--- src/rtl/sgdsp_top.sv ---
`timescale 1ns/1ps
`default_nettype none
// +--------------------------------------------------------------------------+
// | sgdsp_top: sigma-delta ADC front end (comparator sync, feedback,         |
// | decimating counter, optional 4-sample averaging via SGDSP_AVG_EN)        |
// | Rev 1.0 - initial release                                                |
// +--------------------------------------------------------------------------+
module sgdsp_top #(
  parameter int COUNT_WIDTH = 4,
  parameter int MAX_COUNT   = 6
) (
  input  logic                   CLK_i,
  input  logic                   RSTN_i,
  input  logic                   CMP_i,
  output logic                   FB_o,
  output logic [COUNT_WIDTH-1:0] SAMPLE_o,
  output logic                   SAMPLE_VALID_o,
  output logic [COUNT_WIDTH+1:0] AVG_o
);

  localparam logic [COUNT_WIDTH-1:0] c_last = COUNT_WIDTH'(MAX_COUNT - 1);

  logic                   r_sync1;
  logic                   r_sync2;
  logic                   r_fb;
  logic [COUNT_WIDTH-1:0] r_cnt;
  logic [COUNT_WIDTH-1:0] r_acc;
  logic [COUNT_WIDTH-1:0] r_sample;
  logic                   r_valid;
  logic                   w_last;
  logic [COUNT_WIDTH-1:0] w_new_sample;

  assign w_last       = (r_cnt == c_last);
  assign w_new_sample = r_acc + COUNT_WIDTH'(r_fb);

  // Comparator is asynchronous: two flops for metastability, one more for the feedback DAC bit.
  always_ff @(posedge CLK_i or negedge RSTN_i) begin
    if (!RSTN_i) begin
      r_sync1 <= 1'b0;
      r_sync2 <= 1'b0;
      r_fb    <= 1'b0;
    end else begin
      r_sync1 <= CMP_i;
      r_sync2 <= r_sync1;
      r_fb    <= r_sync2;
    end
  end

  always_ff @(posedge CLK_i or negedge RSTN_i) begin
    if (!RSTN_i) begin
      r_cnt    <= '0;
      r_acc    <= '0;
      r_sample <= '0;
      r_valid  <= 1'b0;
    end else begin
      r_valid <= w_last;
      if (w_last) begin
        r_cnt    <= '0;
        r_acc    <= '0;
        r_sample <= w_new_sample;
      end else begin
        r_cnt    <= r_cnt + 1'b1;
        r_acc    <= w_new_sample;
      end
    end
  end

  assign FB_o           = r_fb;
  assign SAMPLE_o       = r_sample;
  assign SAMPLE_VALID_o = r_valid;

`ifdef SGDSP_AVG_EN
  // Entry 0 is always the newest sample, so the sum tracks SAMPLE_o on the same edge.
  logic [3:0][COUNT_WIDTH-1:0] r_hist;

  always_ff @(posedge CLK_i or negedge RSTN_i) begin
    if (!RSTN_i) begin
      r_hist <= '0;
    end else if (w_last) begin
      r_hist <= {r_hist[2:0], w_new_sample};
    end
  end

  always_comb begin
    AVG_o = '0;
    for (int i = 0; i < 4; i++) begin
      AVG_o = AVG_o + (COUNT_WIDTH+2)'(r_hist[i]);
    end
  end
`else
  assign AVG_o = {r_sample, 2'b00};
`endif

endmodule
`default_nettype wire

--- config.mk ---
export PLATFORM = ihp-sg13g2
export DESIGN_NAME = sgdsp_top
export DESIGN_NICKNAME = d
export VERILOG_FILES = /design/src/rtl/sgdsp_top.sv
export SDC_FILE = /design/constraint.sdc
export NUM_CORES = 1
export LEC_CHECK = 0
export BUFFER_PORTS_ARGS = -buffer_cell sg13g2_buf_2
export CAP_MARGIN = 40
export CORE_AREA = 18 18 81 84
export CTS_CLUSTER_SIZE = 8
export DETAILED_ROUTE_END_ITERATION = 6
export DIE_AREA = 0 0 99 102
export PLACE_DENSITY = 0.58
export SETUP_SLACK_MARGIN = 0.02
export SYNTH_ARGS = -nofsm -noshare
export SYNTH_HDL_FRONTEND = slang
export SYNTH_SLANG_ARGS = --single-unit
--- constraint.sdc ---
create_clock -name CLK_i -period 1.1 [get_ports CLK_i]
set_input_delay 0.33 -clock CLK_i [delete_from_list [all_inputs] [get_ports CLK_i]]
set_output_delay 0.33 -clock CLK_i [all_outputs]
set_load 0.005 [all_outputs]
; After elaboration in Yosys (flattened, before gate mapping)
; Cells that the tools add are included.
[totals]
out_inout_bits = 12
input_bits = 3
wordCells = 12
reg_bits = 16
[op_classes]
mux = 2
n_addsub = 2
n_eq_ne = 1
[op_table]
columns = operator, n
row1 = 4-bit 2-to-1 mux, 2
row2 = 4-bit by 1-bit adder with 4-bit output, 1
row3 = "4-bit by 1-bit adder with 4-bit output, second input constant", 1
row4 = "4-bit by 3-bit == test with 1-bit output, second input constant", 1

; Longest topological paths before layout
; Gate-level depths: netlist of the first run.
[logic_depth]
ltp_word = 2
depth_mapped = 3
ltp_nobuf = 3

; Worst setup path after synthesis of the first run
; OpenSTA, ideal clock, no wires.
[synth_timing]
path_kind = register -> register
start = register r_cnt[0]
end = register r_sample[0], in the netlist SAMPLE_o[0]
path_buffers = 0
path_stages_with_launch = 4
path_slack_ps = 288
t_arrival_ps = 690
setup_ps = 122
period_less_slack_ps = 812
required_time_ps = 978
path_cell_list = dfrbpq_1 -> nand2_2 -> nor3_2 -> mux2_1
[synth_via]
elab_chain_len = 1
[synth_lines]
columns = item, line_no
row1 = start: declaration, 26  ; logic [COUNT_WIDTH-1:0] r_cnt;
row2 = start signal: assignment, 62  ; r_cnt <= r_cnt + 1'b1;
row3 = 4-bit by 3-bit == test with 1-bit output, 33  ; assign w_last = (r_cnt == c_last);
row4 = net w_last, 30  ; logic w_last;
row5 = end signal: assignment, 60  ; r_sample <= w_new_sample;
row6 = end: declaration, 28  ; logic [COUNT_WIDTH-1:0] r_sample;
; The timed path passes the listed nets, and every way through them passes these cells.
; A chain may end at the register's enable or synchronous reset.

; Worst setup path after layout of the first run
[layout_timing]
start = register r_cnt[0]
end = register r_sample[3], in the netlist SAMPLE_o[3]
; The elaborated chain is that of the path after synthesis.

==> flow_summary.rst, run 1 <==
.. list-table::
   :header-rows: 1

   * - Metric
     - Value
   * - Run status
     - complete, no violations
   * - Number of cells upsized or downsized after cts
     - 0
   * - Transition time at the pin with the least slew margin
     - 226 ps
   * - Number of setup buffers added after CTS
     - 0
   * - Tapcells inserted
     - 0
   * - Largest delay contributor family on the critical path
     - flip-flops
   * - Slowest library cell on the worst path
     - dfrbpq_1
   * - Ratio of total power to cell area
     - approximately 930 mW/mm2
   * - Count of unresolved DRC violations after routing
     - 0
   * - Number of DRC violations after detailed-routing iteration 0
     - 4
   * - Number of detailed-routing iterations run before antenna repair
     - 2
   * - Kind of start point of the critical path
     - flop
   * - Total net switching power
     - 0.184 mW
   * - Wire length of the first global-routing pass
     - about 2400 um
   * - Setup repair after global routing missed its margin
     - false
   * - Vias per Instance
     - about 5.4
   * - Syn Inst Count
     - 49
   * - Chip Width
     - 99 um
   * - Final weighted congestion in routability-driven placement
     - 0.446
   * - Initial Utilization
     - 28.5%
   * - Worst clock skew on the final layout
     - 4.18 ps
   * - Maximum fanout along the worst path
     - 8
   * - CTS tree
     - built
   * - Share of total power consumed by net switching
     - 15.5%
   * - DP Wirelength
     - 1200 um
   * - Relative contribution of the clock network to total power
     - 17.3%
   * - Peak supply drop
     - 7.57 mV
   * - Crit-path cells
     - nand2_2 -> nor3_2 -> buf_1 -> mux2_1
   * - Data arrival time of the worst path
     - 960 ps
   * - Fraction of final layout cells sized beyond drive strength 1
     - about 30%
   * - Number of input and output port buffers inserted
     - 12
   * - Final standard cell utilization of the core
     - 31.9%
   * - I/O pin total
     - 15
   * - Total placed instance area
     - 0.00124 mm2
   * - Number of buffers added to fix hold violations after cts
     - 0
   * - Routed Antenna Nets
     - 0
   * - Number of buffers created by CTS
     - 5
   * - Reported leakage power
     - approximately 180 nW
   * - Int Power
     - 1.01 mW
   * - DR WL/cell
     - 23.8 um
   * - Sequential cell fraction of total power
     - 72.9%
   * - Portion of total power attributed to combinational logic
     - around 9.7%
   * - Core Area
     - 0.00401 mm2
   * - Post-Place Worst Slack
     - 210 ps
   * - Maximum achievable frequency
     - 1120 MHz
   * - Category of the most critical setup path
     - reg -> reg
   * - Latest clock arrival within the worst-skew pair
     - 170 ps
   * - Clock Sinks
     - 16
   * - Number of antenna violations at the first check in global routing
     - 0
   * - Area of combinational cells with multiple inputs
     - 301 um2
   * - Final design area excluding fillers
     - around 0.0013 mm2
   * - Filler Cell Count
     - roughly 270
   * - Netlist Area Pre-Place
     - 0.00114 mm2
   * - Die area
     - 0.0101 mm2
   * - Routed via count
     - 344
   * - FF/Latch Area
     - 784 um2
   * - Vias in the first global route
     - 383
   * - Time the worst path needs with I/O delays and setup
     - 896 ps
   * - Setup total negative slack
     - 0 ps
   * - Area added between synthesis and finish
     - 12.2%
   * - Number of rows created at floorplan
     - 17
   * - Reg2reg setup slack
     - 200 ps
   * - Critical path data required time
     - about 1200 ps
   * - Flops & latches, synth
     - 16
   * - Final Hold Fails
     - 0
   * - # H-tree levels
     - 2
   * - Number of max-slew violations in the final report
     - 0
   * - Part of the Yosys area used for sequential elements
     - 68.7%
   * - Post-layout total power
     - 1.19 mW
   * - Worst-case clock buffer depth
     - 2
   * - Pin count of the biggest net entering global routing
     - 9
   * - Max_slew headroom
     - 91.0%
   * - Remaining global-route overflow
     - 0
   * - Clock-pin slew reported for the worst setup and hold paths after clock tree synthesis
     - around 50 ps
   * - Most instantiated flip-flop cell in the synthesis netlist
     - dfrbpq_1
   * - Buffer cell driving the clock tree root
     - buf_2
   * - Tcrit/Tclk final
     - a little over 80%
   * - Type of the tightest min-delay check
     - reg -> reg
   * - Average instance area after synthesis
     - 23.3 um2
   * - Final setup slack of the worst path
     - 204 ps
   * - Chip Height
     - approximately 100 um
   * - Number of nets in the layout
     - 69
   * - Count of buffer and inverter cells on the critical path
     - 1
   * - Number of max-fanout violations in the final report
     - 0
   * - CP max stage delay
     - 240 ps
   * - Total global-route track usage
     - 2.36%
   * - Endpoint kind of the worst setup timing path
     - flop
   * - Routed Wire Length
     - 1520 um
   * - Number of warnings issued by yosys
     - 1
   * - Diode count
     - 0
   * - Max-capacitance violation count
     - 0
   * - Final setup vio count
     - 0
   * - Post-synthesis cell type count
     - 15
==> power by group through the flow <==
stage,registers [mW],logic (mW),clock network [mW]
after floorplan,0.875,0.0510,0
after global placement,0.878,0.119,0
after detailed placement,0.881,0.117,0
after CTS,0.870,0.119,0.218
after global routing,0.877,0.128,0.239
final,0.869,0.116,0.207
==> final timing paths <==
check                              start     endpoint  cells past startpoint
worst max register to register  r_cnt[0]  SAMPLE_o[3]                      4
max in group asynchronous         RSTN_i         FB_o                      2
worst min register to register   r_sync1      r_sync2                      0
worst max-delay path            r_cnt[0]  SAMPLE_o[3]                      4
worst min-delay path             r_sync1      r_sync2                      0
min in group asynchronous         RSTN_i  SAMPLE_o[1]                      2
==> metrics by stage <==
step	std cells	hold WS, ps
global route	64	208
finish	64	200
global placement	59	186
floorplan	50	184
detailed placement	59	187
CTS	64	201
==> state kept, by name, summed over array words and instances (netlist names) <==
signal	cells
FB_o	1
SAMPLE_VALID_o	1
SAMPLE_o	4
r_acc	4
r_cnt	4
r_sync1	1
r_sync2	1
==> Yosys cell counts, types with 2 or more instances <==
master | count | share of area, %
dfrbpq_1 | 16 | 69
o21ai_1 | 2 | 1.6
nor2b_1 | 5 | 4.0
xnor2_1 | 5 | 6.4
nand3_1 | 2 | 1.6
buf_1 | 6 | 3.8
mux2_1 | 4 | 6.4
nand2_1 | 2 | 1.3
==> cell families after synthesis <==
| group | share of synthesized area (%) |
|---|---|
| xor gates and xnor gates | 7.63 |
| DFF | 68.7 |
| and+or+nand+nor | 10.8 |
| muxes | 6.36 |
| AOI/OAI and AO/OA | 1.59 |
| other | 0.636 |
| buffers and inverters | 4.29 |
==> cell usage in the layout (no fill, tap or decap) <==
cell,count
buf_2,17
dfrbpq_1,16
nor2b_1,5
xnor2_1,5
mux2_1,4
buf_1,3
nand2_1,2
o21ai_1,2
nand3_1,2
tielo,2
inv_1,1
nand2_2,1
nor3_2,1
nor2_1,1
xor2_1,1
nand4_1,1
==> final cells by class <==
type | instances | share of cell area (%)
Sequential cell | 16 | 61.2
Multi-Input combinational cell | 25 | 23.5
Timing Repair Buffer | 15 | 10.2
Clock buffer | 5 | 3.54
Tie cell | 2 | 1.13
Inverter | 1 | 0.425
==> routing by layer <==
layer	routed length, um	part of all wire (%)	global-route usage (%)	vias to the layer above
Metal1	-	-	-	196
Metal2	736	48	5.31	148
Metal3	787	52	4.20	0
Metal4	0	0	0	0
Metal5	0	0	0	-
No activity file was read; power rests on OpenSTA's default activity.
==> run 2, diff against run 1 <==
==> constraint.sdc (replaced) <==
create_clock -name CLK_i -period 0.9 [get_ports CLK_i]
set_input_delay 0.27 -clock CLK_i [delete_from_list [all_inputs] [get_ports CLK_i]]
set_output_delay 0.27 -clock CLK_i [all_outputs]
set_load 0.005 [all_outputs]
==> flow_summary.rst, run 2 (synthesized netlist as in run 1, its figures left out) <==
.. list-table::
   :header-rows: 1

   * - Metric
     - Value
   * - Non-filler instance count after layout
     - 67 (was 64)
   * - Hold Path Depth
     - 1 (was 0)
   * - Transition time at the pin with the least slew margin
     - 113 ps (was 226 ps)
   * - Kind of start point of the critical path
     - flop (unchanged)
   * - Core Area
     - 0.00401 mm2 (unchanged)
   * - Run status
     - complete, no violations (unchanged)
   * - Wire length of the first global-routing pass
     - 2440 um (was 2370 um)
   * - Final weighted congestion in routability-driven placement
     - 0.451 (was 0.446)
   * - CP max stage delay
     - 230 ps (was 240 ps)
   * - Die area
     - 0.0101 mm2 (unchanged)
   * - Maximum achievable frequency
     - 1250 MHz (was 1120 MHz)
   * - Clock Sinks
     - 16 (unchanged)
   * - Vias in the first global route
     - 410 (was 383)
   * - I/O pin total
     - 15 (unchanged)
   * - Latest clock arrival within the worst-skew pair
     - 180 ps (was 170 ps)
   * - Routed Wire Length
     - 1490 um (was 1520 um)
   * - Number of antenna violations at the first check in global routing
     - 0 (unchanged)
   * - Chip Width
     - 99 um (unchanged)
   * - Filler Cell Count
     - 262 (was 265)
   * - Setup repair after global routing missed its margin
     - false (unchanged)
   * - Initial Utilization
     - 28.5% (unchanged)
   * - Category of the most critical setup path
     - reg -> reg (unchanged)
   * - Tcrit/Tclk final
     - 88.7% (was 81.4%)
   * - Reg2reg setup slack
     - 100 ps (was 200 ps)
   * - Maximum fanout along the worst path
     - 4 (was 8)
   * - Endpoint kind of the worst setup timing path
     - flop (unchanged)
   * - Tapcells inserted
     - 0 (unchanged)
   * - Vias per Instance
     - 5.54 (was 5.38)
   * - Data arrival time of the worst path
     - 860 ps (was 960 ps)
   * - Number of rows created at floorplan
     - 17 (unchanged)
   * - Slowest library cell on the worst path
     - dfrbpq_1 (unchanged)
   * - Number of max-slew violations in the final report
     - 0 (unchanged)
   * - Total global-route track usage
     - 2.37% (was 2.36%)
   * - Number of detailed-routing iterations run before antenna repair
     - 3 (was 2)
   * - Clock-pin slew reported for the worst setup and hold paths after clock tree synthesis
     - 50 ps (about the same)
   * - Number of max-fanout violations in the final report
     - 0 (unchanged)
   * - Type of the tightest min-delay check
     - in -> reg (was reg -> reg)
   * - Number of nets in the layout
     - 72 (was 69)
   * - Diode count
     - 0 (unchanged)
   * - Reported leakage power
     - 175 nW (about the same)
   * - Number of input and output port buffers inserted
     - 12 (unchanged)
   * - Peak supply drop
     - 4.08 mV (was 7.57 mV)
   * - Routed via count
     - 371 (was 344)
   * - Max_slew headroom
     - 95.5% (was 91.0%)
   * - Final Hold Fails
     - 0 (unchanged)
   * - DR WL/cell
     - 22.2 um (was 23.8 um)
   * - Number of buffers created by CTS
     - 5 (unchanged)
   * - Max-capacitance violation count
     - 0 (unchanged)
   * - Most common cell after layout, fill and taps aside
     - buf_2 (unchanged)
   * - Time the worst path needs with I/O delays and setup
     - 798 ps (was 896 ps)
   * - Area of combinational cells with multiple inputs
     - 301 um2 (unchanged)
   * - DP Wirelength
     - 1150 um (was 1200 um)
   * - Count of unresolved DRC violations after routing
     - 0 (unchanged)
   * - Worst clock skew on the final layout
     - 3.87 ps (was 4.18 ps)
   * - Number of DRC violations after detailed-routing iteration 0
     - 16 (was 4)
   * - Pin count of the biggest net entering global routing
     - 9 (unchanged)
   * - Final setup vio count
     - 0 (unchanged)
   * - Post-placement cell count
     - 62 (was 59)
   * - Chip Height
     - 102 um (unchanged)
   * - Fraction of final layout cells sized beyond drive strength 1
     - 34.3% (was 29.7%)
   * - Ratio of total power to cell area
     - 1110 mW/mm2 (was 930 mW/mm2)
   * - Setup total negative slack
     - 0 ps (unchanged)
   * - FF/Latch Area
     - 784 um2 (unchanged)
   * - CTS tree
     - built (unchanged)
   * - Buffer cell driving the clock tree root
     - buf_2 (unchanged)
   * - Routed Antenna Nets
     - 0 (unchanged)
   * - Worst-case clock buffer depth
     - 2 (unchanged)
   * - Area added between synthesis and finish
     - 14.8% (was 12.2%)
   * - Worst reg2reg path depth
     - 4 (unchanged)
   * - Crit-path cells
     - nand2_2 -> nor3_2 -> buf_2 -> mux2_1 (was nand2_2 -> nor3_2 -> buf_1 -> mux2_1)
   * - Leading cell types in the layout, fill and taps excluded
     - buf_2, dfrbpq_1, nor2b_1, xnor2_1, mux2_1 (unchanged)
   * - Critical path data required time
     - 960 ps (was 1160 ps)
   * - Remaining global-route overflow
     - 0 (unchanged)
   * - # H-tree levels
     - 2 (unchanged)
==> run 2: through the flow <==
step / utilization (%) / setup WS, ps / power, mW / instance area, um2 / hold slack [ps]
2_1_floorplan: - / 88.3 / 1.13 / 1150 / 184
3_3_place_gp: 31.5 / 118 / 1.22 / 1260 / 185
3_5_place_dp: 31.5 / 75.6 / 1.22 / 1260 / 186
4_1_cts: 32.6 / 60.6 / 1.47 / 1310 / 174
5_1_grt: 32.7 / 41.7 / 1.51 / 1310 / 161
6_report: 32.7 / 102 / 1.45 / 1310 / 179
==> run 2: power breakdown <==
group | switching, mW | internal, mW
clock | 0.146 | 0.110
sequential | 0.0261 | 1.03
combinational | 0.0504 | 0.0885
total | 0.223 | 1.23
==> run 2: metal layers <==
| metal | wire length [um] | vias to the layer above | GRT usage, % |
|---|---|---|---|
| Metal1 | - | 202 | - |
| Metal2 | 736 | 169 | 5.59 |
| Metal3 | 752 | 0 | 4.01 |
| Metal4 | 0 | 0 | 0 |
| Metal5 | 0 | - | 0 |
==> run 2: path summary, 6_finish.rpt <==
check / from / to
setup / recovery: r_cnt[2] / SAMPLE_o[0]
hold / removal: CMP_i / r_sync1
setup reg to reg: r_cnt[2] / SAMPLE_o[0]
hold reg to reg: r_sync2 / FB_o
max in group asynchronous: RSTN_i / r_acc[0]
min in group asynchronous: RSTN_i / SAMPLE_o[1]
==> run 2: area by class of cell <==
cell class,instances,share of cell area [%]
sequential,16,59.8
multi-input combinational,25,23.0
timing repair buffer,18,12.2
clock buffer,5,3.46
tie,2,1.11
inverter,1,0.416
==> run 2: what timing repair did <==
| action | CTS | global route |
|---|---|---|
| hold buffers | 0 | 0 |
| hold endpoints to repair | 0 | 0 |
| setup buffers | 0 | 0 |
| gates resized for setup | 0 | 1 |
| endpoints found under the setup margin | 0 | 2 |
==> run 2: worst max-delay path, delay by kind of cell, from the launching register on <==
kind	cells	cell delay [ps]
buffers and inverters	1	130
flip-flops	1	230
multiplexers	1	160
AND/OR/NAND/NOR	2	170
==> run 3, diff against run 2 <==
--- a/config.mk
+++ b/config.mk
@@ -5,6 +5,7 @@
 export SDC_FILE = /design/constraint.sdc
 export NUM_CORES = 1
 export LEC_CHECK = 0
+export ABC_AREA = 1
 export BUFFER_PORTS_ARGS = -buffer_cell sg13g2_buf_2
 export CAP_MARGIN = 40
 export CORE_AREA = 18 18 81 84
==> flow_summary.rst, run 3 <==
.. list-table::
   :header-rows: 1

   * - Metric
     - Value
   * - Worst reg2reg path depth
     - 6 (was 4)
   * - Commonest cells in the netlist
     - dfrbpq_1, nand2_1, buf_1, inv_1, nor2_1 (was dfrbpq_1, buf_1, nor2b_1, xnor2_1, mux2_1)
   * - Part of the Yosys area used for sequential elements
     - 67.8% (was 68.7%)
   * - Chip Width
     - 99 um (unchanged)
   * - Run status
     - complete, no violations (unchanged)
   * - Number of buffers created by CTS
     - 5 (unchanged)
   * - I/O pin total
     - 15 (unchanged)
   * - Area added between synthesis and finish
     - 14.6% (was 14.8%)
   * - Most instantiated flip-flop cell in the synthesis netlist
     - dfrbpq_1 (unchanged)
   * - Wire length of the first global-routing pass
     - 2640 um (was 2440 um)
   * - Routed via count
     - 384 (was 371)
   * - Final Hold Fails
     - 0 (unchanged)
   * - Clock Sinks
     - 16 (unchanged)
   * - Area of combinational cells with multiple inputs
     - 292 um2 (was 301 um2)
   * - Filler Cell Count
     - 268 (was 262)
   * - CTS tree
     - built (unchanged)
   * - DP Wirelength
     - 1170 um (was 1150 um)
   * - DR WL/cell
     - 21.6 um (was 22.2 um)
   * - Vias in the first global route
     - 411 (was 410)
   * - Number of rows created at floorplan
     - 17 (unchanged)
   * - Category of the most critical setup path
     - reg -> reg (unchanged)
   * - Number of antenna violations at the first check in global routing
     - 0 (unchanged)
   * - Data arrival time of the worst path
     - 830 ps (was 860 ps)
   * - Number of input and output port buffers inserted
     - 12 (unchanged)
   * - Setup total negative slack
     - 0 ps (unchanged)
   * - # H-tree levels
     - 2 (unchanged)
   * - Pin count of the biggest net entering global routing
     - 9 (unchanged)
   * - Int Power
     - 1.23 mW (about the same)
   * - Total placed instance area
     - 0.00126 mm2 (about the same)
   * - Flops & latches, synth
     - 16 (unchanged)
   * - Buffer cell driving the clock tree root
     - buf_2 (unchanged)
   * - Time the worst path needs with I/O delays and setup
     - 771 ps (was 798 ps)
   * - Total net switching power
     - 0.222 mW (was 0.223 mW)
   * - Clock-pin slew reported for the worst setup and hold paths after clock tree synthesis
     - 50 ps (about the same)
   * - Number of DRC violations after detailed-routing iteration 0
     - 9 (was 16)
   * - Worst-case clock buffer depth
     - 2 (unchanged)
   * - Biggest area consumer among synthesized cells
     - dfrbpq_1 (unchanged)
   * - Average instance area after synthesis
     - 20.3 um2 (was 23.3 um2)
   * - Number of buffers added to fix hold violations after cts
     - 0 (unchanged)
   * - Count of unresolved DRC violations after routing
     - 0 (unchanged)
   * - Peak supply drop
     - 7.49 mV (was 4.08 mV)
   * - Most common cell after layout, fill and taps aside
     - buf_2 (unchanged)
   * - Reg2reg end
     - SAMPLE_o[3] (was SAMPLE_o[0])
   * - Start of the worst register-to-register path
     - FB_o (was r_cnt[2])
   * - Number of max-fanout violations in the final report
     - 0 (unchanged)
   * - Vias per Instance
     - 5.19 (was 5.54)
   * - Transition time at the pin with the least slew margin
     - 139 ps (was 113 ps)
   * - Reg2reg setup slack
     - 130 ps (was 100 ps)
   * - Number of warnings issued by yosys
     - 1 (unchanged)
   * - Tapcells inserted
     - 0 (unchanged)
   * - Area contributors post-synth
     - dfrbpq_1, nand2_1, buf_1, mux2_1, nor2_1 (was dfrbpq_1, mux2_1, xnor2_1, nor2b_1, buf_1)
   * - Critical path data required time
     - 960 ps (about the same)
   * - Number of max-slew violations in the final report
     - 0 (unchanged)
   * - Endpoint kind of the worst setup timing path
     - flop (unchanged)
   * - Share of total power consumed by net switching
     - 15.3% (about the same)
   * - Final design area excluding fillers
     - 0.00132 mm2 (was 0.00131 mm2)
   * - Critical path origin
     - FB_o (was r_cnt[2])
   * - Type of the tightest min-delay check
     - in -> reg (unchanged)
   * - Routed Antenna Nets
     - 0 (unchanged)
   * - Netlist Area Pre-Place
     - 0.00116 mm2 (was 0.00114 mm2)
   * - Relative contribution of the clock network to total power
     - 17.4% (was 17.6%)
   * - Maximum fanout along the worst path
     - 3 (was 4)
   * - Leading cell types in the layout, fill and taps excluded
     - buf_2, dfrbpq_1, nand2_1, inv_1, nor2_1 (was buf_2, dfrbpq_1, nor2b_1, xnor2_1, mux2_1)
   * - Setup repair after global routing missed its margin
     - false (unchanged)
   * - Post-synthesis cell type count
     - 17 (was 15)
   * - Sequential cell fraction of total power
     - 72.9% (was 72.8%)
   * - Number of nets in the layout
     - 79 (was 72)
   * - Max-capacitance violation count
     - 0 (unchanged)
   * - Termination of the worst setup path
     - SAMPLE_o[3] (was SAMPLE_o[0])
   * - Kind of start point of the critical path
     - flop (unchanged)
   * - Portion of total power attributed to combinational logic
     - 9.8% (was 9.6%)
   * - Maximum achievable frequency
     - 1300 MHz (was 1250 MHz)
   * - Die area
     - 0.0101 mm2 (unchanged)
   * - Final weighted congestion in routability-driven placement
     - 0.451 (unchanged)
   * - Initial Utilization
     - 28.8% (was 28.5%)
   * - Dominant cell by count in the synthesized netlist
     - dfrbpq_1 (unchanged)
   * - Reported leakage power
     - 172 nW (was 175 nW)
   * - Routed Wire Length
     - 1600 um (was 1490 um)
   * - Diode count
     - 0 (unchanged)
   * - Core Area
     - 0.00401 mm2 (unchanged)
   * - Number of detailed-routing iterations run before antenna repair
     - 4 (was 3)
   * - Area share of the leading cell type in the synthesized netlist
     - 67.8% (was 68.7%)
   * - Chip Height
     - 102 um (unchanged)
   * - Fraction of final layout cells sized beyond drive strength 1
     - 32.4% (was 34.3%)
   * - Latest clock arrival within the worst-skew pair
     - 170 ps (was 180 ps)
   * - Final setup vio count
     - 0 (unchanged)
   * - FF/Latch Area
     - 784 um2 (unchanged)
   * - Total global-route track usage
     - 2.51% (was 2.37%)
   * - Ratio of total power to cell area
     - 1100 mW/mm2 (was 1110 mW/mm2)
   * - Max_slew headroom
     - 94.5% (was 95.5%)
   * - Tcrit/Tclk final
     - 85.6% (was 88.7%)
   * - Remaining global-route overflow
     - 0 (unchanged)
   * - Worst clock skew on the final layout
     - 4.95 ps (was 3.87 ps)
   * - Syn Inst Count
     - 57 (was 49)
## run 3: cell count changes in the layout (fill, tap and decap cells not counted), sizes merged
| cell | previous run | this run |
|---|---|---|
| buf | 23 | 22 |
| nor2b | 5 | 2 |
| and2 | 0 | 1 |
| mux2 | 4 | 2 |
| nand2 | 3 | 8 |
| xnor2 | 5 | 2 |
| nor3 | 1 | 2 |
| nor2 | 1 | 5 |
| o21ai | 2 | 0 |
| nand4 | 1 | 0 |
| xor2 | 1 | 2 |
| a21oi | 0 | 3 |
| inv | 1 | 5 |
## run 3: logic make-up after synthesis
family / after synthesis / synth area share [%]
simple gates: 20 / 14.0
compound gates: 3 / 2.83
mux: 2 / 3.14
flops: 16 / 67.8
other cells: 1 / 0.628
buf+inv: 11 / 6.59
xor+xnor: 4 / 5.02
## run 3: worst min path at each step
stage,from,end,slack (ps),cells past startpoint
after floorplan,r_sync2,FB_o,180,0
after global placement,r_sync1,r_sync2,190,0
after detailed placement,r_sync2,FB_o,180,0
after CTS,CMP_i,r_sync1,180,1
after global routing,CMP_i,r_sync1,160,1
final,CMP_i,r_sync1,180,1
## run 3: final cells by class
type                    instances  share of cell area (%)
clock buffers                   5                    3.42
flip-flops and latches         16                    59.2
tie cells                       2                    1.10
inverters                       5                    2.47
repair buffers                 17                    11.8
multi-input cells              29                    22.1
## run 3: power by group through the flow
stage | Sequential [mW] | Clock [mW] | Combinational [mW]
6_report | 1.06 | 0.252 | 0.142
3_3_place_gp | 1.07 | 0 | 0.147
5_1_grt | 1.06 | 0.289 | 0.158
2_1_floorplan | 1.07 | 0 | 0.0644
3_5_place_dp | 1.07 | 0 | 0.146
4_1_cts | 1.06 | 0.260 | 0.147
## run 3: per-stage QoR
step                cells  setup WS [ps]  util (%)  hold slack (ps)  power [mW]
floorplan              58            160         -              184        1.13
global placement       68           98.8      31.4              186        1.22
detailed placement     68           73.4      31.4              184        1.22
CTS                    73           50.9      32.6              178        1.47
global route           74           38.5      33.0              157        1.51
finish                 74            129      33.0              182        1.45
## run 3: worst max-delay path, cell delays in order, from the launching register on
cell and delay (ps):
dfrbpq_1 220, nand2_1 100, nor2b_2 100, nand3_1 110
nand2_1 60, nand2_1 50, nand2_1 30
## run 3: routing by layer
layer	track usage, %	vias to the layer above	routed length [um]	part of all wire [%]
Metal5	0	-	0	0
Metal1	-	216	-	-
Metal3	4.12	0	766	48
Metal2	6.11	168	835	52
Metal4	0	0	0	0
## run 3: what timing repair did
action / in CTS / in global routing
resized for setup: 0 / 1
setup buffers: 0 / 2
setup endpoints to repair: 0 / 4
